===== src/rtl/up_spi_pkg.sv =====
// Shared definitions for up_spi_ctl bus users: register map, CR field positions
// and the sequencer state encoding.
package up_spi_pkg;

  localparam int CR_ADDR  = 0;
  localparam int SR_ADDR  = 1;
  localparam int ODR_ADDR = 2;
  localparam int PSC_ADDR = 3;

  localparam int CR_EN     = 0;
  localparam int CR_CPOL   = 1;
  localparam int CR_CPHA   = 2;
  localparam int CR_ENTX   = 3;
  localparam int CR_DATSIZ = 8;
  localparam int CR_CS     = 16;

  typedef enum logic [2:0] {
    ST_RST_PSC = 3'd0,
    ST_IDLE    = 3'd1,
    ST_GRANT   = 3'd2,
    ST_W_DIS   = 3'd3,
    ST_W_ODR   = 3'd4,
    ST_W_CR    = 3'd5,
    ST_R_SR    = 3'd6,
    ST_FIN     = 3'd7
  } state_e;

endpackage


===== src/rtl/up_spi_arb_rr.sv =====
// Round-robin grant over N requesters; the search starts just after the last
// granted index, and the pointer only moves when the caller confirms a grant.
module rr_arb #(
  parameter int N  = 4,
  parameter int IW = (N > 1) ? $clog2(N) : 1
)(
  input  logic          clk_i,
  input  logic          rstn_i,
  input  logic [N-1:0]  req_i,
  input  logic          update_i,
  output logic [N-1:0]  gnt_o,
  output logic [IW-1:0] idx_o,
  output logic          any_o
);

  localparam logic [N-1:0] ONE = N'(1);

  logic [IW-1:0] last_q, last_d;
  logic [IW-1:0] cand;

  always_comb begin
    idx_o = '0;
    any_o = 1'b0;
    cand  = '0;
    for (int k = 1; k <= N; k++) begin
      cand = IW'((int'(last_q) + k) % N);
      if (!any_o && req_i[cand]) begin
        any_o = 1'b1;
        idx_o = cand;
      end
    end
    gnt_o  = any_o ? (ONE << idx_o) : '0;
    last_d = (update_i && any_o) ? idx_o : last_q;
  end

  always_ff @(posedge clk_i) begin
    if (!rstn_i) last_q <= IW'(N - 1);
    else         last_q <= last_d;
  end

endmodule


===== src/rtl/up_spi_arb.sv =====
// Shares one up_spi_ctl master among REQ_CNT requesters: programs PSC once, then
// per grant runs disable / load ODR / enable+start and polls SR until idle.
module up_spi_arb
  import up_spi_pkg::*;
#(
  parameter int          ADDRESS_WIDTH = 12,
  parameter int          REQ_CNT       = 4,
  parameter int          CS_CNT        = 2,
  parameter logic [31:0] PSC_VAL       = 32'd4,
  parameter logic [15:0] POLL_MAX      = 16'd1023
)(
  input  logic                    up_clk,
  input  logic                    up_rstn,
  input  logic [REQ_CNT-1:0]      req_valid,
  output logic [REQ_CNT-1:0]      req_ready,
  input  logic [REQ_CNT*32-1:0]   req_data,
  input  logic [REQ_CNT*6-1:0]    req_size,
  input  logic [REQ_CNT*CS_CNT-1:0] req_cs,
  input  logic [REQ_CNT*2-1:0]    req_mode,
  output logic [REQ_CNT-1:0]      req_done,
  output logic [REQ_CNT-1:0]      req_err,
  output logic                    m_wreq,
  output logic [ADDRESS_WIDTH-1:0] m_waddr,
  output logic [31:0]             m_wdata,
  input  logic                    m_wack,
  output logic                    m_rreq,
  output logic [ADDRESS_WIDTH-1:0] m_raddr,
  input  logic [31:0]             m_rdata,
  input  logic                    m_rack,
  output logic                    busy
);

  localparam int AWW = ADDRESS_WIDTH;
  localparam int IW  = (REQ_CNT > 1) ? $clog2(REQ_CNT) : 1;
  localparam logic [REQ_CNT-1:0] ONE = REQ_CNT'(1);
  localparam logic [AWW-1:0] A_CR  = AWW'(CR_ADDR);
  localparam logic [AWW-1:0] A_SR  = AWW'(SR_ADDR);
  localparam logic [AWW-1:0] A_ODR = AWW'(ODR_ADDR);
  localparam logic [AWW-1:0] A_PSC = AWW'(PSC_ADDR);

  state_e              state_q, state_d;
  logic                psc_sent_q, psc_sent_d;
  logic                err_q, err_d;
  logic [15:0]         poll_q, poll_d;
  logic [IW-1:0]       gnt_q, gnt_d;
  logic [31:0]         data_q, data_d;
  logic [5:0]          size_q, size_d;
  logic [CS_CNT-1:0]   cs_q, cs_d;
  logic [1:0]          mode_q, mode_d;
  logic                wreq_q, wreq_d, rreq_q, rreq_d;
  logic [AWW-1:0]      waddr_q, waddr_d, raddr_q, raddr_d;
  logic [31:0]         wdata_q, wdata_d;

  logic [REQ_CNT-1:0]  arb_gnt;
  logic [IW-1:0]       arb_idx;
  logic                arb_any, arb_upd;
  logic [31:0]         cr_word;
  logic                unused_rdata;

  assign unused_rdata = ^m_rdata[31:1];
  assign arb_upd      = (state_q == ST_GRANT);

  rr_arb #(.N(REQ_CNT), .IW(IW)) u_rr_arb (
    .clk_i    (up_clk),
    .rstn_i   (up_rstn),
    .req_i    (req_valid),
    .update_i (arb_upd),
    .gnt_o    (arb_gnt),
    .idx_o    (arb_idx),
    .any_o    (arb_any)
  );

  assign cr_word = (32'(cs_q) << CR_CS) | (32'(size_q) << CR_DATSIZ)
                 | (32'd1 << CR_ENTX) | (32'(mode_q[1]) << CR_CPHA)
                 | (32'(mode_q[0]) << CR_CPOL) | (32'd1 << CR_EN);

  always_comb begin
    state_d    = state_q;
    psc_sent_d = psc_sent_q;
    err_d      = err_q;
    poll_d     = poll_q;
    gnt_d      = gnt_q;
    data_d     = data_q;
    size_d     = size_q;
    cs_d       = cs_q;
    mode_d     = mode_q;
    wreq_d     = 1'b0;
    rreq_d     = 1'b0;
    waddr_d    = waddr_q;
    raddr_d    = raddr_q;
    wdata_d    = wdata_q;
    req_ready  = '0;
    req_done   = '0;
    req_err    = '0;
    unique case (state_q)
      ST_RST_PSC: begin
        if (!psc_sent_q) begin
          psc_sent_d = 1'b1;
          wreq_d     = 1'b1;
          waddr_d    = A_PSC;
          wdata_d    = PSC_VAL;
        end else if (m_wack) begin
          state_d = ST_IDLE;
        end
      end
      ST_IDLE: if (|req_valid) state_d = ST_GRANT;
      ST_GRANT: begin
        if (arb_any) begin
          gnt_d     = arb_idx;
          data_d    = req_data[32*int'(arb_idx) +: 32];
          size_d    = req_size[6*int'(arb_idx) +: 6];
          cs_d      = req_cs[CS_CNT*int'(arb_idx) +: CS_CNT];
          mode_d    = req_mode[2*int'(arb_idx) +: 2];
          req_ready = arb_gnt;
          state_d   = ST_W_DIS;
          wreq_d    = 1'b1;
          waddr_d   = A_CR;
          wdata_d   = 32'd0;
        end else begin
          state_d = ST_IDLE;
        end
      end
      ST_W_DIS: if (m_wack) begin
        state_d = ST_W_ODR;
        wreq_d  = 1'b1;
        waddr_d = A_ODR;
        wdata_d = data_q;
      end
      ST_W_ODR: if (m_wack) begin
        state_d = ST_W_CR;
        wreq_d  = 1'b1;
        waddr_d = A_CR;
        wdata_d = cr_word;
      end
      ST_W_CR: if (m_wack) begin
        state_d = ST_R_SR;
        rreq_d  = 1'b1;
        raddr_d = A_SR;
      end
      ST_R_SR: if (m_rack) begin
        if (!m_rdata[0]) begin
          state_d = ST_FIN;
          err_d   = 1'b0;
        end else if (poll_q >= POLL_MAX) begin
          // abort write is launched on FIN entry so FIN only waits for its ack
          state_d = ST_FIN;
          err_d   = 1'b1;
          wreq_d  = 1'b1;
          waddr_d = A_CR;
          wdata_d = 32'd0;
        end else begin
          poll_d = 16'(poll_q + 16'd1);
          rreq_d = 1'b1;
        end
      end
      ST_FIN: begin
        if (!err_q) begin
          req_done = ONE << gnt_q;
          poll_d   = '0;
          state_d  = ST_IDLE;
        end else if (m_wack) begin
          req_err = ONE << gnt_q;
          poll_d  = '0;
          err_d   = 1'b0;
          state_d = ST_IDLE;
        end
      end
      default: state_d = ST_RST_PSC;
    endcase
  end

  always_ff @(posedge up_clk) begin
    if (!up_rstn) begin
      state_q    <= ST_RST_PSC;
      psc_sent_q <= 1'b0;
      err_q      <= 1'b0;
      poll_q     <= '0;
      gnt_q      <= '0;
      data_q     <= '0;
      size_q     <= '0;
      cs_q       <= '0;
      mode_q     <= '0;
      wreq_q     <= 1'b0;
      rreq_q     <= 1'b0;
      waddr_q    <= '0;
      raddr_q    <= '0;
      wdata_q    <= '0;
    end else begin
      state_q    <= state_d;
      psc_sent_q <= psc_sent_d;
      err_q      <= err_d;
      poll_q     <= poll_d;
      gnt_q      <= gnt_d;
      data_q     <= data_d;
      size_q     <= size_d;
      cs_q       <= cs_d;
      mode_q     <= mode_d;
      wreq_q     <= wreq_d;
      rreq_q     <= rreq_d;
      waddr_q    <= waddr_d;
      raddr_q    <= raddr_d;
      wdata_q    <= wdata_d;
    end
  end

  assign m_wreq  = wreq_q;
  assign m_rreq  = rreq_q;
  assign m_waddr = waddr_q;
  assign m_raddr = raddr_q;
  assign m_wdata = wdata_q;
  assign busy    = (state_q != ST_IDLE);

endmodule


===== config.mk =====
export PLATFORM = ihp-sg13g2
export DESIGN_NAME = up_spi_arb
export DESIGN_NICKNAME = d
export VERILOG_FILES = /design/src/rtl/up_spi_pkg.sv /design/src/rtl/up_spi_arb_rr.sv /design/src/rtl/up_spi_arb.sv
export SDC_FILE = /design/constraint.sdc
export NUM_CORES = 1
export LEC_CHECK = 0
export BUFFER_PORTS_ARGS = -buffer_cell sg13g2_buf_2
export CAP_MARGIN = 20
export CORE_MARGIN = 25
export CORE_UTILIZATION = 40
export DETAILED_ROUTE_END_ITERATION = 12
export PLACE_DENSITY_LB_ADDON = 0.25
export SYNTH_ARGS = -nofsm -noshare
export SYNTH_HDL_FRONTEND = slang
export SYNTH_SLANG_ARGS = --single-unit

===== constraint.sdc =====
create_clock -name up_clk -period 1.9 [get_ports up_clk]
set_clock_uncertainty 0.05 [all_clocks]
set_input_delay 0.285 -clock up_clk [delete_from_list [all_inputs] [get_ports up_clk]]
set_output_delay 0.285 -clock up_clk [all_outputs]
set_load 0.01 [all_outputs]

Yosys cells after proc, flatten, opt, wreduce, memory -nomap -nowiden
Cells that the tools add are included.
{"block": "op_classes", "add_sub_neg": 5, "multipliers": 1, "order_cmp": 5, "eq_ne": 21, "shifts": 6, "mux": 74, "bitwise": 3, "n_reduce_logical": 18}
{"cell": "two-way mux 32 bit", "n": 7}
{"cell": "one-hot mux 32 bit (5 select lines)", "n": 1}
{"cell": "variable part select 128 x 8 -> 32 bit", "n": 1}
{"cell": "two-way mux 12 bit", "n": 7}
{"cell": "two-way mux 16 bit", "n": 5}
{"cell": "one-hot mux 12 bit (5 select lines)", "n": 1}
{"cell": "one-hot mux 16 bit (2 select lines)", "n": 1}
{"cell": "two-way mux 3 bit", "n": 10}
{"cell": "two-way mux 4 bit", "n": 7}
{"cell": "one-hot mux 3 bit (8 select lines)", "n": 1}
{"cell": "variable part select 24 x 6 -> 6 bit", "n": 1}
{"cell": "two-way mux 1 bit", "n": 22}
{"cell": "!= test 2 bit, second input constant", "n": 11}
{"cell": "OR 18 x 14 -> 18 bit", "n": 1}
{"cell": "OR 18 x 2 -> 18 bit", "n": 1}
{"cell": "OR 18 x 3 -> 18 bit", "n": 1}
{"cell": "adder 16 x 1 -> 16 bit, second input constant", "n": 1}
{"cell": "greater-or-equal comparator 16 x 10 -> 1 bit, second input constant", "n": 1}
{"cell": "variable part select 8 x 4 -> 2 bit", "n": 2}
{"cell": "== test 3 bit, second input constant", "n": 4}
{"cell": "less-than comparator 2 x 3 -> 1 bit, second input constant", "n": 4}
{"cell": "two-way mux 2 bit", "n": 5}
{"cell": "binary-select mux 1 bit (select 2 bit)", "n": 4}
{"cell": "AND reduction 8 bit", "n": 1}
{"cell": "other kinds (21)", "n": 33}
{"block": "word_totals", "regBits": 114, "in_bits": 208, "out_inout_bits": 71, "wordCells": 148}

Logic depth before layout (Yosys ltp)
Gate-level depths: netlist of run 1.
{"block": "depth", "depth_word": 16, "depth_mapped": 9, "ltp_nobuf": 5}

Modules after synthesis
Synthesis of run 1 repeated with hierarchy kept, for this count alone.
{"block": "unflattened", "cells_unflattened": 602, "hier_area_um2": 11377.6}
{"mod": "up_spi_arb", "instances": 1, "cells_each": 569, "area_per_inst_um2": 11000.3, "seq_area_each_um2": 4996.9}
{"mod": "rr_arb", "instances": 1, "cells_each": 33, "area_per_inst_um2": 377.4, "seq_area_each_um2": 98.0}

Worst setup path before layout of run 1
OpenSTA, ideal clock, no wires.
{"block": "synth_timing", "path_type": "input to output", "from": "in req_valid[2]", "to": "out req_ready[1]", "arrival_time_ns": 1.094, "required_ns": 1.565, "slack_ns": 0.471, "path_stages": 9, "n_path_buf": 4, "path_cell_list": "nand2b_1 > a21o_1 > buf_2 > nand3_1 > buf_2 > buf_4 > buf_2 > inv_1 > nor3_1"}
{"block": "synth_between", "elab_chain_len": 15, "elab_cells_between_ends": 25, "classes_between": "shift: 1; mux: 18; reduce/logical: 6"}
{"element": "start, declared", "line": "up_spi_arb.sv:14", "source": "input logic [REQ_CNT-1:0] req_valid,"}
{"element": "binary-select mux 1 bit (select 2 bit)", "line": "up_spi_arb_rr.sv:27", "source": "if (!any_o && req_i[cand]) begin"}
{"element": "two-way mux 1 bit (not written as such)", "line": "up_spi_arb_rr.sv:27"}
{"element": "two-way mux 1 bit", "line": "up_spi_arb_rr.sv:27"}
{"element": "logical NOT 1 bit", "line": "up_spi_arb_rr.sv:27"}
{"element": "logical AND 1 bit", "line": "up_spi_arb_rr.sv:27"}
{"element": "two-way mux 1 bit", "line": "up_spi_arb_rr.sv:27"}
{"element": "logical NOT 1 bit", "line": "up_spi_arb_rr.sv:27"}
{"element": "logical AND 1 bit", "line": "up_spi_arb_rr.sv:27"}
{"element": "two-way mux 1 bit", "line": "up_spi_arb_rr.sv:27"}
{"element": "logical NOT 1 bit", "line": "up_spi_arb_rr.sv:27"}
{"element": "logical AND 1 bit", "line": "up_spi_arb_rr.sv:27"}
{"element": "two-way mux 2 bit", "line": "up_spi_arb_rr.sv:27"}
{"element": "<< shifter 1 x 2 -> 4 bit", "line": "up_spi_arb_rr.sv:32", "source": "gnt_o = any_o ? (ONE << idx_o) : '0;"}
{"element": "two-way mux 4 bit *", "line": "up_spi_arb.sv:108", "source": "if (arb_any) begin"}
{"element": "two-way mux 4 bit *", "line": "up_spi_arb.sv:95", "source": "unique case (state_q)"}
{"element": "end, declared", "line": "up_spi_arb.sv:15", "source": "output logic [REQ_CNT-1:0] req_ready,"}
Every way passes the cells marked *; elsewhere a longest branch is shown, timed or not. The select of a mux whose other input is x is not followed.

Worst setup path in the final report of run 1
{"block": "layout_timing", "from": "reg u_rr_arb.last_q[0]", "to": "out req_ready[0]"}
{"block": "layout_between", "elab_chain_len": 16, "elab_cells_between_ends": 29, "classes_between": "add/sub: 4; shift: 1; mux: 18; reduce/logical: 6"}
{"element": "start, declared", "line": "up_spi_arb_rr.sv:18", "source": "logic [IW-1:0] last_q, last_d;"}
{"element": "start signal, assigned", "line": "up_spi_arb_rr.sv:37", "source": "if (!rstn_i) last_q <= IW'(N - 1);"}
{"element": "start signal, assigned", "line": "up_spi_arb_rr.sv:38", "source": "else last_q <= last_d;"}
{"element": "adder 2 x 1 -> 2 bit", "line": "up_spi_arb_rr.sv:26", "source": "cand = IW'((int'(last_q) + k) % N);"}
{"element": "binary-select mux 1 bit (select 2 bit)", "line": "up_spi_arb_rr.sv:27"}
{"element": "two-way mux 1 bit (not written as such)", "line": "up_spi_arb_rr.sv:27"}
{"element": "two-way mux 1 bit", "line": "up_spi_arb_rr.sv:27"}
{"element": "logical NOT 1 bit", "line": "up_spi_arb_rr.sv:27"}
{"element": "logical AND 1 bit", "line": "up_spi_arb_rr.sv:27"}
{"element": "two-way mux 1 bit", "line": "up_spi_arb_rr.sv:27"}
{"element": "logical NOT 1 bit", "line": "up_spi_arb_rr.sv:27"}
{"element": "logical AND 1 bit", "line": "up_spi_arb_rr.sv:27"}
{"element": "two-way mux 1 bit", "line": "up_spi_arb_rr.sv:27"}
{"element": "logical NOT 1 bit", "line": "up_spi_arb_rr.sv:27"}
{"element": "logical AND 1 bit", "line": "up_spi_arb_rr.sv:27"}
{"element": "two-way mux 2 bit", "line": "up_spi_arb_rr.sv:27"}
{"element": "<< shifter 1 x 2 -> 4 bit", "line": "up_spi_arb_rr.sv:32"}
{"element": "two-way mux 4 bit *", "line": "up_spi_arb.sv:108"}
{"element": "two-way mux 4 bit *", "line": "up_spi_arb.sv:95"}
Marks and branches as above.

==> results of run 1 <==
-- path summary, 6_finish.rpt --
kind,endpoint,slack (ns),depth (start not counted)
hold / removal,poll_q[13],0.15,2
hold reg to reg,poll_q[14],0.24,1
setup / recovery,req_ready[0],0.17,5
setup reg to reg,m_wdata[0],0.25,6
-- registers in the layout (all words and copies together) (netlist names), 3 cells and up --
| name | cells |
|---|---|
| state_q | 3 |
| data_q | 32 |
| size_q | 6 |
| poll_q | 16 |
| m_wdata | 32 |
-- synth_stat cells, types with 2 or more instances --
cell	number	area share
sg13g2_a21oi_1	132	0.099
sg13g2_dfrbpq_1	104	0.42
sg13g2_and4_1	86	0.10
sg13g2_buf_1	85	0.051
sg13g2_o21ai_1	75	0.056
sg13g2_nand3_1	46	0.034
sg13g2_a221oi_1	44	0.053
sg13g2_nor2_1	32	0.019
sg13g2_and2_1	31	0.023
sg13g2_buf_2	18	0.013
sg13g2_nor3_1	15	0.011
sg13g2_nand2_1	14	0.0084
sg13g2_a21o_1	13	0.014
sg13g2_inv_1	13	0.0058
sg13g2_a22oi_1	11	0.0099
sg13g2_buf_4	9	0.011
sg13g2_mux2_1	9	0.013
sg13g2_nand2b_1	9	0.0067
sg13g2_nand4_1	8	0.0072
sg13g2_nor2b_1	6	0.0045
sg13g2_and3_1	4	0.0042
sg13g2_buf_8	4	0.0078
sg13g2_nor3_2	3	0.0040
sg13g2_or2_1	3	0.0022
sg13g2_or3_1	3	0.0031
sg13g2_nand3b_1	2	0.0021
-- through the flow --
step / cell area (um^2) / worst slack [ns] / power, W / instances / hold slack [ns]
CTS: 16000 / 0.0729 / 0.00565 / 1188 / 0.128
detailed placement: 15200 / 0.0824 / 0.00371 / 1162 / 0.233
floorplan: 13000 / 0.471 / 0.00344 / 911 / 0.216
global placement: 15200 / 0.0722 / 0.00370 / 1162 / 0.231
finish: 16000 / 0.172 / 0.00563 / 1188 / 0.152
global route: 16000 / 0.0410 / 0.00581 / 1188 / 0.134
-- worst reg2reg max path: cells and delay by family (launching register included) --
family          cells  stage delay (ns)
flops               1             0.26
simple gates        3             0.59
compound gates      2             0.51
buf+inv             1             0.13
-- final cells by class --
class	count	area [um^2]	share of cell area
Tie cell	125	907	0.0568
Clock buffer	17	749	0.0469
Timing Repair Buffer	369	3230	0.202
Multi-Input combinational cell	552	5890	0.368
Sequential cell	104	5090	0.319
Clock inverter	8	43.5	0.00272
Inverter	13	70.8	0.00443
-- cell usage in the layout (no fill, tap or decap), types with 31 or more instances in the layout --
cell type	count
sg13g2_nand3_1	46
sg13g2_tiehi	104
sg13g2_buf_1	122
sg13g2_o21ai_1	75
sg13g2_nor2_1	32
sg13g2_and4_1	86
sg13g2_a21oi_1	132
sg13g2_buf_2	238
sg13g2_a221oi_1	44
sg13g2_dfrbpq_1	104
sg13g2_and2_1	31
-- layer usage --
metal | part of all wire | global-route usage
Metal2 | 0.50 | 0.214
Metal3 | 0.48 | 0.158
Metal4 | 0.025 | 0.00266
Metal5 | 0.0011 | 0
-- logic make-up after synthesis --
| family | synth area share |
|---|---|
| compound gates | 0.232 |
| xor+xnor | 0.00120 |
| buf+inv | 0.0926 |
| flops | 0.421 |
| mux | 0.0135 |
| other cells | 0.00120 |
| simple gates | 0.238 |
-- timing repair --
| item | 4_1_cts | 5_1_grt |
|---|---|---|
| endpoints found under the hold margin | 0 | 0 |
| gates resized for setup | 0 | 1 |
| setup buffers | 1 | 0 |
| pin swaps | 1 | 0 |
| setup endpoints to repair | 4 | 2 |
-- report_power, final --
part           switching (W)  total, W  internal [W]
Clock               0.000660   0.00193       0.00127
Sequential         0.0000231   0.00305       0.00303
Combinational       0.000359  0.000649      0.000290
Total                0.00104   0.00563       0.00459
==> results list, run 1 <==
- Status: finished, violations left
- Insertion delay to the later sink of the worst-skew pair: roughly 0.3 ns
- Number of antenna repair diodes: 0
- The synthesized netlist occupies a cell area of ~12000 um^2.
* CP max FO: 8
- Based on the critical path, the design can be clocked at up to 579 MHz.
* Leak: just over 900 nW
* Number of failing setup endpoints in the final timing report: 0
- Total length of routed Metal3 wires: roughly 17000 um
- The path class of the tightest hold or removal check is in2reg.
- Counting every sink on the clock net gives roughly 100.
- The checks that failed: max-fanout violations.
* Maximum count of clock buffers along a single path: 2
- Avg Synthesized Cell Area: around 15 um^2
* Die Wd: approximately 220 um
- 1st-iter DRT viols: 381
* Cell chosen for the clock root: sg13g2_buf_8
- In this design, the largest share of critical-path delay is due to simple AND/OR/NAND/NOR gates.
- Across every metal layer, demand over resource in global routing totals 0.0922.
- CTS Buf Count: 17
* Total congestion overflow after global routing: 0
- In the synthesized netlist the dominant register cell turns out to be sg13g2_dfrbpq_1.
* Max-fanout violation count: 1
- Top Ports: between 200 and 300
* Max capacitance violation total: 0
* Die area: 50200 um^2
* Chain of cells forming the critical path: nand2b_1 > a21o_1 > nand3_1 > nor3_1 > buf_2
- At the end of the flow, the number of nets in the layout was roughly 1400.
* Peak supply drop: between 8 and 9 mV
- STA classifies the critical path startpoint as a register.
* Max-slew violation count: 0
* Detailed-routing wirelength on Metal2: roughly 18000 um
- Critical path's slowest cell: sg13g2_a21o_1
* Total negative slack: 0 ns
* Tcrit/Tclk final: 0.909
- Crit path kind: reg2out
- R2r startpoint: state_q[2]
- Max-Slew Margin vs Limit: 0.864
* Post-DR wirelength/cell: 30.0 um
- Via count of the first global-routing pass: ~7400
- In this run, distinct cell masters in the synthesized netlist total 35.
- Weighted congestion reported at the end of routability-driven placement: roughly 0.6
- Placement row count: 45
- The final hold violation count was 0.
* Die H: ~220 um
- Mapped Cells: 788
- The routed layout has between 7000 and 8000 vias.
- Maximum cell stage delay along the critical path: roughly 0.24 ns
- Entering global routing, the biggest net connects 17 pins.
- For the pin with the worst max-slew slack, the measured transition is 0.341 ns.
- For this floorplan the total number of well-tap instances is 0.
* Utilization of the core after routing: 0.542
- Post-detail-place hpwl: ~30000 um
- Warning count from the yosys run: 1
* DR WL Metal4: between 800 and 900 um
- The first global-routing pass estimated 52500 um of wire.
- RSZ-0062 raised after global routing: no
* Number of buffers added to fix hold violations after cts: 0
* Count of TritonRoute iterations in the first routing pass: 5
- Power per standard cell area: roughly 350 nW/um^2
- TritonCTS built the clock tree.
- The floorplan step defined a core boundary enclosing slightly below 30000 um^2.
- The worst path needs 1.73 ns of the cycle, external delays included.
- Clock edge transition at the registers on the reported setup and hold paths: approximately 0.030 ns
- Together, buffers and inverters on the worst path number 1.
- ANT nets after route: 0
- Post-detailed-route DRC marker count: 0
- During placement, the flow inserted port buffers numbering between 200 and 250.
* Initial Util: 0.411
* Synthesized flop and latch total: roughly 100
- Sequential share of the synthesized area: 0.421
- Fraction of layout cells with a size suffix above 1: 0.228
* Number of antenna violations at the first check in global routing: 0
* Average vias per placed instance: just under 6
- WP data arrival: between 1 and 1.5 ns
* Fill cell count: ~1700
- Critical Path Start: u_rr_arb.last_q[0]
- Area growth syn-to-layout: 32.0%
- For the worst setup path, the data required time is between 1.5 and 2 ns.
* Crit. End Element: output port
* Overall routed net length: between 30000 and 40000 um
* Deepest level of the CTS H-tree: 4
- The startpoint identified for the worst hold timing path is up_rstn.
Power figures use the tool's default switching activity.
==> run 2, diff against run 1 <==
--- a/config.mk
+++ b/config.mk
@@ -5,11 +5,11 @@
 export SDC_FILE = /design/constraint.sdc
 export NUM_CORES = 1
 export LEC_CHECK = 0
-export BUFFER_PORTS_ARGS = -buffer_cell sg13g2_buf_2
 export CAP_MARGIN = 20
 export CORE_MARGIN = 25
 export CORE_UTILIZATION = 40
 export DETAILED_ROUTE_END_ITERATION = 12
+export DONT_BUFFER_PORTS = 1
 export PLACE_DENSITY_LB_ADDON = 0.25
 export SYNTH_ARGS = -nofsm -noshare
 export SYNTH_HDL_FRONTEND = slang
==> run 2 against run 1 <==
Effect of this change:
- the flow still finishes with violations (max-fanout violations)
- critical endpoint is now req_ready[1]
- clock power about the same
- power down 2.8%
- count of clock-buffer cells in the layout unchanged
- setup slack better by 0.028 ns
- non-clock buffer count down 232
- utilization down 6.9 points
- critical path type unchanged
==> results list, run 2 (same netlist as run 1, synthesis figures left out) <==
- The number of max-fanout violations in the final report came to 1.
* Critical Path Start: u_rr_arb.last_q[0]
- Post-DR wirelength/cell: between 30 and 40 um
* Max-Slew Margin vs Limit: 0.870
* Die Wd: roughly 220 um
* Fraction of layout cells with a size suffix above 1: 0.0596
- Counting along the longest clock path gives a buffer depth of 2.
- The startpoint identified for the worst hold timing path is up_rstn.
- The sequential cells in the finished layout cover a total of 5090 um^2.
- Global-route wire length before repair: ~49000 um
- Capturing point of the worst reg2reg path: m_wdata[18]
- The library cell used most frequently in the layout, excluding fill and tap cells, is sg13g2_a21oi_1.
- Average vias per placed instance: 6.46
- After detailed routing, the wire length on Metal2 is ~17000 um.
* Crit. End Element: output port
- The later pin in the worst-skew pair is clocked with a latency of around 0.30 ns.
- The flow ran to the end, but the final reports show violations.
- In the layout the commonest cells are 132 x sg13g2_a21oi_1, 105 x sg13g2_buf_1, 104 x sg13g2_dfrbpq_1, 104 x sg13g2_tiehi, 86 x sg13g2_and4_1.
- Core Footprint: approximately 29000 um^2
- ANT nets after route: 0
* Class of the worst hold path: in2reg
- The highest metal layer carrying signal wires in the routed design is Metal4.
- The number of cells on the worst reg-to-reg path is 9.
- With fillers left out, the area of the finished cells amounts to around 14000 um^2.
- The detailed router finished its first iteration with 335 violations.
- Failing checks: max-fanout violations
* Total via count after detailed routing: 6176
* Tap Cells: 0
- Input and output buffers added on the ports amount to 0.
* Peak supply drop: between 5 and 6 mV
* Maximum cell stage delay along the critical path: 0.22 ns
- Top Ports: around 280
- Worst min-delay path endpoint: poll_q[12]
- The number of global-route vias before repair is 6390.
- Setup slack closes at 0.200 ns.
* Area of the multi-input gates: around 5900 um^2
* Worst slack at placement: ~0.15 ns
- Minimum setup slack among reg-to-reg paths: about 0.3 ns
- After clock tree synthesis, the clock-pin slew on the worst setup and hold paths is 0.03 ns.
- After floorplanning, the core was divided into 45 placement rows.
* Maximum achievable frequency: ~590 MHz
- CTS Buf Count: 17
* Worst-Margin Slew: about 0.33 ns
- The HPWL after detailed placement is approximately 28000 um.
- Die H: approximately 220 um
- Of the total power, the share spent switching nets is 0.178.
- The tree is rooted in a sg13g2_buf_8.
- Aggregate global-route resource usage: 0.0874
* Sequential group share of total power: 0.559
- After detailed routing, the number of remaining DRC violations is 0.
- Critical path's slowest cell: sg13g2_a21o_2
* Net switching power: ~0.00098 W
* R2r startpoint: state_q[0]
* Number of antenna violations at the first check in global routing: 0
- Area growth syn-to-layout: 15.1%
- Power spread over the standard cell area amounts to around 400 nW/um^2.
* Die area: approximately 50000 um^2
- By startpoint and endpoint, the worst setup path is classified as reg2out.
- Chain of cells forming the critical path: nand2b_1 > a21o_2 > nand3_1 > buf_8 > inv_1 > nor3_1 > buf_2
- Endpoints failing hold: 0
- The pre-antenna-repair detailed-routing pass consisted of 4 iterations.
- The number of antenna diodes in the final layout is 0.
- Overall routed net length: between 30000 and 40000 um
* Leak: between 1000 and 1500 nW
* Instance count along the most critical hold path: 1
- In the final timing run, aggregate negative setup slack is 0 ns.
- Clock tree from TritonCTS: built
* Nets: approximately 1200
* WP data arrival: around 1.4 ns
- Max-slew violation count: 0
* Max capacitance violation total: 0
- Counting every sink on the clock net gives about 100.
* Internal Pwr Total: roughly 0.0045 W
- After global routing the overflow that remains totals 0.
- After detailed placement, the total cell area comes to approximately 13000 um^2.
* Worst hold slack: approximately 0.039 ns
- Pin count of the biggest net entering global routing: 56
- CP max FO: 8
* Final Critical Period: 1.70 ns
* Clk network pwr share: 0.351
- The congestion estimate from routability-driven global placement came to about 0.61.
- Setup repair after global routing left no endpoint under its margin.
* Sort of element at the start of the critical path: register
- Number of failing setup endpoints in the final timing report: 0
- Dividing the final minimum period by the clock period gives 0.895.
- The share of total power dissipated in combinational logic is 0.090.
- Number of buffers added to fix hold violations after cts: 0
- For this configuration, the core starts out at a cell density of 0.411.
* Fill cell count: 1780
* Total length of routed Metal3 wires: approximately 16000 um
- Deepest level of the CTS H-tree: 4
- In the detailed route, the total length drawn on Metal4 is ~600 um.
- Data required time of the critical path: approximately 1.6 ns
run 2: cell count changes in the layout (fill, tap and decap cells not counted), sizes merged:
| cell | change |
|---|---|
| buf | -232 |
run 2: layer usage:
metal | vias to the layer above | GRT usage
Metal1 | 3224 | -
Metal2 | 2852 | 0.202
Metal3 | 100 | 0.151
Metal4 | 0 | 0.00197
Metal5 | - | 0
run 2: per-stage QoR:
step | util | power [W] | cells
2_1_floorplan | - | 0.00344 | 911
3_3_place_gp | 0.445 | 0.00356 | 929
3_5_place_dp | 0.445 | 0.00357 | 929
4_1_cts | 0.473 | 0.00550 | 956
5_1_grt | 0.473 | 0.00565 | 956
6_report | 0.473 | 0.00547 | 956
run 2: repair_timing:
action,4_1_cts,5_1_grt
setup buffers,2,0
endpoints found under the setup margin,2,2
gates resized for setup,0,2
pin swaps,1,0
run 2: how the worst max path moves through the flow:
stage	end	slack, ns	cells past startpoint
detailed placement	data_q[23]	0.15	8
global placement	data_q[2]	0.19	7
finish	req_ready[1]	0.20	7
floorplan	req_ready[1]	0.47	9
global route	req_err[1]	0.03	6
CTS	req_ready[1]	0.07	7
run 2: power by group through the flow:
stage	Sequential [W]	Clock, W	Combinational, W
after floorplan	0.00307	0	0.000367
after global placement	0.00309	0	0.000476
after detailed placement	0.00309	0	0.000477
after CTS	0.00306	0.00196	0.000482
after global routing	0.00307	0.00203	0.000550
final	0.00306	0.00192	0.000490
run 2: final cells by class:
| type | count | area share |
|---|---|---|
| clock buffers | 17 | 0.0537 |
| clock inverters | 8 | 0.00312 |
| inverters | 13 | 0.00507 |
| multi-input cells | 552 | 0.422 |
| flip-flops and latches | 104 | 0.365 |
| tie cells | 125 | 0.0650 |
| repair buffers | 137 | 0.0853 |
run 2: critical path, delay by kind of cell (launching register included):
family	cells	cell delay, ns
AND/OR/NAND/NOR	3	0.38
buffers and inverters	3	0.27
flip-flops	1	0.18
AO/OA/AOI/OAI	1	0.22
==> run 3, diff against run 2 <==
--- a/config.mk
+++ b/config.mk
@@ -5,12 +5,14 @@
 export SDC_FILE = /design/constraint.sdc
 export NUM_CORES = 1
 export LEC_CHECK = 0
+export ABC_AREA = 1
 export CAP_MARGIN = 20
 export CORE_MARGIN = 25
 export CORE_UTILIZATION = 40
 export DETAILED_ROUTE_END_ITERATION = 12
 export DONT_BUFFER_PORTS = 1
-export PLACE_DENSITY_LB_ADDON = 0.25
+export PLACE_DENSITY_LB_ADDON = 0.1
+export REMOVE_ABC_BUFFERS = 1
 export SYNTH_ARGS = -nofsm -noshare
 export SYNTH_HDL_FRONTEND = slang
 export SYNTH_SLANG_ARGS = --single-unit
==> run 3 against run 2 <==
Effect of this change:
- via count fell by 2.3%
- cell count rose by 16%
- utilization rose by 1.7 points
- clock power barely moved
- count of clock-buffer cells in the layout did not move
- non-clock buffer count did not move
- the flow still finishes with violations (max-fanout violations)
- first-iteration DRC count fell by 43%
- critical path type unchanged
- synthesized cell count rose by 16%
- highest routed layer unchanged
- register-to-register slack got worse by 0.13 ns
==> results list, run 3 <==
- For this block, the routed nets add up to ~31000 um of wire.
* Worst-Margin Slew: roughly 0.31 ns
- The final reports fail on max-fanout violations.
- On the worst path, the slowest cell contributes a delay of between 0.2 and 0.25 ns.
* Number of distinct standard cells referenced by the synthesized netlist: 30
- Dividing the synthesized area by the synthesized cell count gives 13.3 um^2.
* Max-slew violation count: 0
- The worst setup path is launched from a register.
- In the final layout, the share of cells above drive strength 1 is 0.103.
- Endpoints failing hold: 0
* Clock edge transition at the registers on the reported setup and hold paths: 0.03 ns
- Mapped Cells: about 900
- In this run the worst path has a maximum fanout of 8.
- Once detailed placement completed, the half-perimeter wirelength came to roughly 26000 um.
- Weighted congestion reported at the end of routability-driven placement: ~0.56
* Cell area after layout: around 14000 um^2
- Crit. End Element: output port
- Tap insertion was completed with 0 tapcells.
- The number of max-fanout violations in the final report was 1.
- sg13g2_dfrbpq_1 takes more of the synthesized area than any other cell.
* RSZ-0062 raised after global routing: yes
- For the finished layout, the period the worst path requires is 1.86 ns.
- 1st-iter DRT viols: 191
- For this run, design rule violations remaining after detail routing come to 0.
* Switching share of power: 0.334
* Post-DR wirelength/cell: ~28 um
- The total overflow left after global routing is 0.
* Post-Place Cells: ~1100
* Placement row count: between 40 and 50
- Based on the critical path, the design can be clocked at up to roughly 540 MHz.
- For the worst-skew pair, the clock arrives at the later sink with an insertion delay of ~0.3 ns.
* Number of antenna violations at the first check in global routing: 0
- Max-Slew Margin vs Limit: 0.876
- Combinational share of power: 0.489
- Die area: ~50000 um^2
- Peak supply drop: 28.3 mV
- Sequential share of the synthesized area: 0.420
- Data on the critical path is required at its endpoint by approximately 1.6 ns.
- CP Depth: 14
* Total via count after detailed routing: a little over 6000
- Total length of routed Metal3 wires: around 14000 um
* Detailed-routing wirelength on Metal2: around 17000 um
- Capturing element of the worst setup path: req_ready[0]
- Number of sinks on the clock net: between 100 and 150
* Most repeated cell in the gate-level netlist after synthesis: sg13g2_nand3_1
* Clock tree from TritonCTS: built
* Via count of the first global-routing pass: between 6000 and 7000
* Net switching power: approximately 0.0038 W
* DR WL Metal4: approximately 500 um
- Number of failing setup endpoints in the final timing report: 0
* Core Footprint: between 20000 and 30000 um^2
- Average vias per placed instance: roughly 5.4
* Global-route wire length before repair: about 46000 um
* Warning count from the yosys run: 1
* Most used flip-flop cell after synthesis: sg13g2_dfrbpq_1
- Synthesized flop and latch total: around 100
* Pin count of the biggest net entering global routing: between 50 and 60
* Cell chosen for the clock root: sg13g2_buf_8
- For this configuration, the core starts out at a cell density of 0.411.
- Worst slack at placement: about 0.022 ns
- Kind of cell adding the most delay to the critical path: simple AND/OR/NAND/NOR gates
- Class of the worst hold path: in2reg
- Leaving out fill and tap cells, the most frequent cell in the layout is sg13g2_nand3_1.
- The count of buffers added on input and output ports is 0.
- The internal portion of the total power is 0.00755 W.
* Number of antenna repair diodes: 0
- Hold is met by about 0.041 ns.
* Count of TritonRoute iterations in the first routing pass: 4
* Capturing point of the worst reg2reg path: data_q[31]
- Summed over all cells, the static leakage comes to 1000 nW.
- Chain of cells forming the critical path: buf_8 > nand2_2 > inv_2 > nor2_2 > nor2_2 > nor2_2 > nand2_2 > nand3_1 > nand2_2 > buf_8 > buf_16 > nand2_2 > buf_8 > nor2_2
* Aggregate global-route resource usage: 0.0816
- The slowest stage of the critical path belongs to the cell sg13g2_dfrbpq_2.
- No sink is reached through more buffers than the 2 on the longest clock path.
* Max capacitance violation total: 0
- Nets: roughly 1300
- Post-layout instance count excluding filler cells: approximately 1100
- TritonCTS created 17 clock buffers.
* Most used cells in the layout excluding fill and tap cells: 157 x sg13g2_nand3_1, 109 x sg13g2_nand2_1, 104 x sg13g2_tiehi, 103 x sg13g2_dfrbpq_1, 100 x sg13g2_nor2b_1
- Critical Path Start: u_rr_arb.last_q[0]
- Status: finished, violations left
- Summing all placed instances gives a cell area of 13100 um^2.
- Power per standard cell area: roughly 800 nW/um^2
- Relative to the synthesized area, the layout overhead comes to 19.3%.
- Sequential group share of total power: 0.342
- Worst path buffer plus inverter count: 5
* Clk network pwr share: 0.169
- Of the post-synthesis cell area, the dominant cell type holds 0.420.
- Counting instances in the post-synthesis netlist gives the leading cell types as 157 x sg13g2_nand3_1, 119 x sg13g2_nand2_1, 104 x sg13g2_dfrbpq_1.
- Netlist area before placement: about 12000 um^2
- At the worst endpoint, the arrival time is around 1.5 ns.
* Final worst slack: around 0.037 ns
- The critical path is of the reg2out type.
- Summed over all failing endpoints, the final setup total negative slack is 0 ns.
- Counting cells, the worst reg-to-reg path comes to 19.
- ANT nets after route: 0
- Deepest level of the CTS H-tree: 4
- For this design the top-level I/O count stands at 279.
- Die Wd: between 200 and 250 um
- The worst register-to-register path has a setup slack of around 0.17 ns.
- R2r startpoint: u_rr_arb.last_q[0]
- Synth area leaders: sg13g2_dfrbpq_1 42%, sg13g2_nand3_1 12%, sg13g2_nor2b_1 7.6%
* Die H: approximately 220 um
* Tcrit/Tclk final: 0.981
[run 3: worst register-to-register path: cells and delay by family (launching register included)]
| kind | cells | stage delay (ns) |
|---|---|---|
| buf+inv | 7 | 0.54 |
| flops | 1 | 0.24 |
| simple gates | 12 | 0.76 |
[run 3: stage by stage]
step | power (W) | util
2_1_floorplan | 0.00632 | -
3_3_place_gp | 0.00870 | 0.444
3_5_place_dp | 0.00872 | 0.444
4_1_cts | 0.0109 | 0.478
5_1_grt | 0.0122 | 0.490
6_report | 0.0113 | 0.490
[run 3: per-layer routing]
metal	global-route usage	share of wire
Metal5	0	0
Metal4	0	0.016
Metal2	0.203	0.55
Metal3	0.131	0.44
[run 3: timing repair]
| item | CTS | global route |
|---|---|---|
| hold endpoints to repair | 0 | 0 |
| setup endpoints to repair | 4 | 50 |
| setup buffers | 17 | 23 |
| hold buffers | 0 | 0 |
| resized for setup | 16 | 38 |
| pin swaps | 8 | 24 |
[run 3: worst min path at each step]
| stage | from | to | slack (ns) | cells past startpoint |
|---|---|---|---|---|
| finish | up_rstn | data_q[6] | 0.04 | 2 |
| floorplan | poll_q[13] | poll_q[13] | 0.21 | 2 |
| global route | up_rstn | m_wdata[18] | 0.07 | 2 |
| global placement | poll_q[13] | poll_q[13] | 0.22 | 2 |
| CTS | up_rstn | m_wdata[14] | 0.06 | 2 |
| detailed placement | poll_q[13] | poll_q[13] | 0.22 | 2 |
[run 3: area by class of cell]
class                           instances  area (um^2)
Clock inverter                          8         43.5
Inverter                               68          388
Sequential cell                       104         5100
Clock buffer                           17          749
Timing Repair Buffer                  137         1530
Tie cell                              125          907
Fill cell                            1808        15100
Multi-Input combinational cell        653         5760
[run 3: logic make-up after synthesis]
| logic type | Yosys count | synth area share |
|---|---|---|
| other | 2 | 0.00120 |
| buffers and inverters | 155 | 0.112 |
| and+or+nand+nor | 500 | 0.349 |
| DFF | 104 | 0.420 |
| xor gates and xnor gates | 2 | 0.00239 |
| AOI/OAI and AO/OA | 151 | 0.116 |
[run 3: power by group through the flow]
stage | clock network [W] | registers (W) | logic (W)
floorplan | 0 | 0.00383 | 0.00248
global placement | 0 | 0.00390 | 0.00480
detailed placement | 0 | 0.00391 | 0.00481
CTS | 0.00197 | 0.00388 | 0.00503
global route | 0.00205 | 0.00392 | 0.00620
finish | 0.00192 | 0.00388 | 0.00554
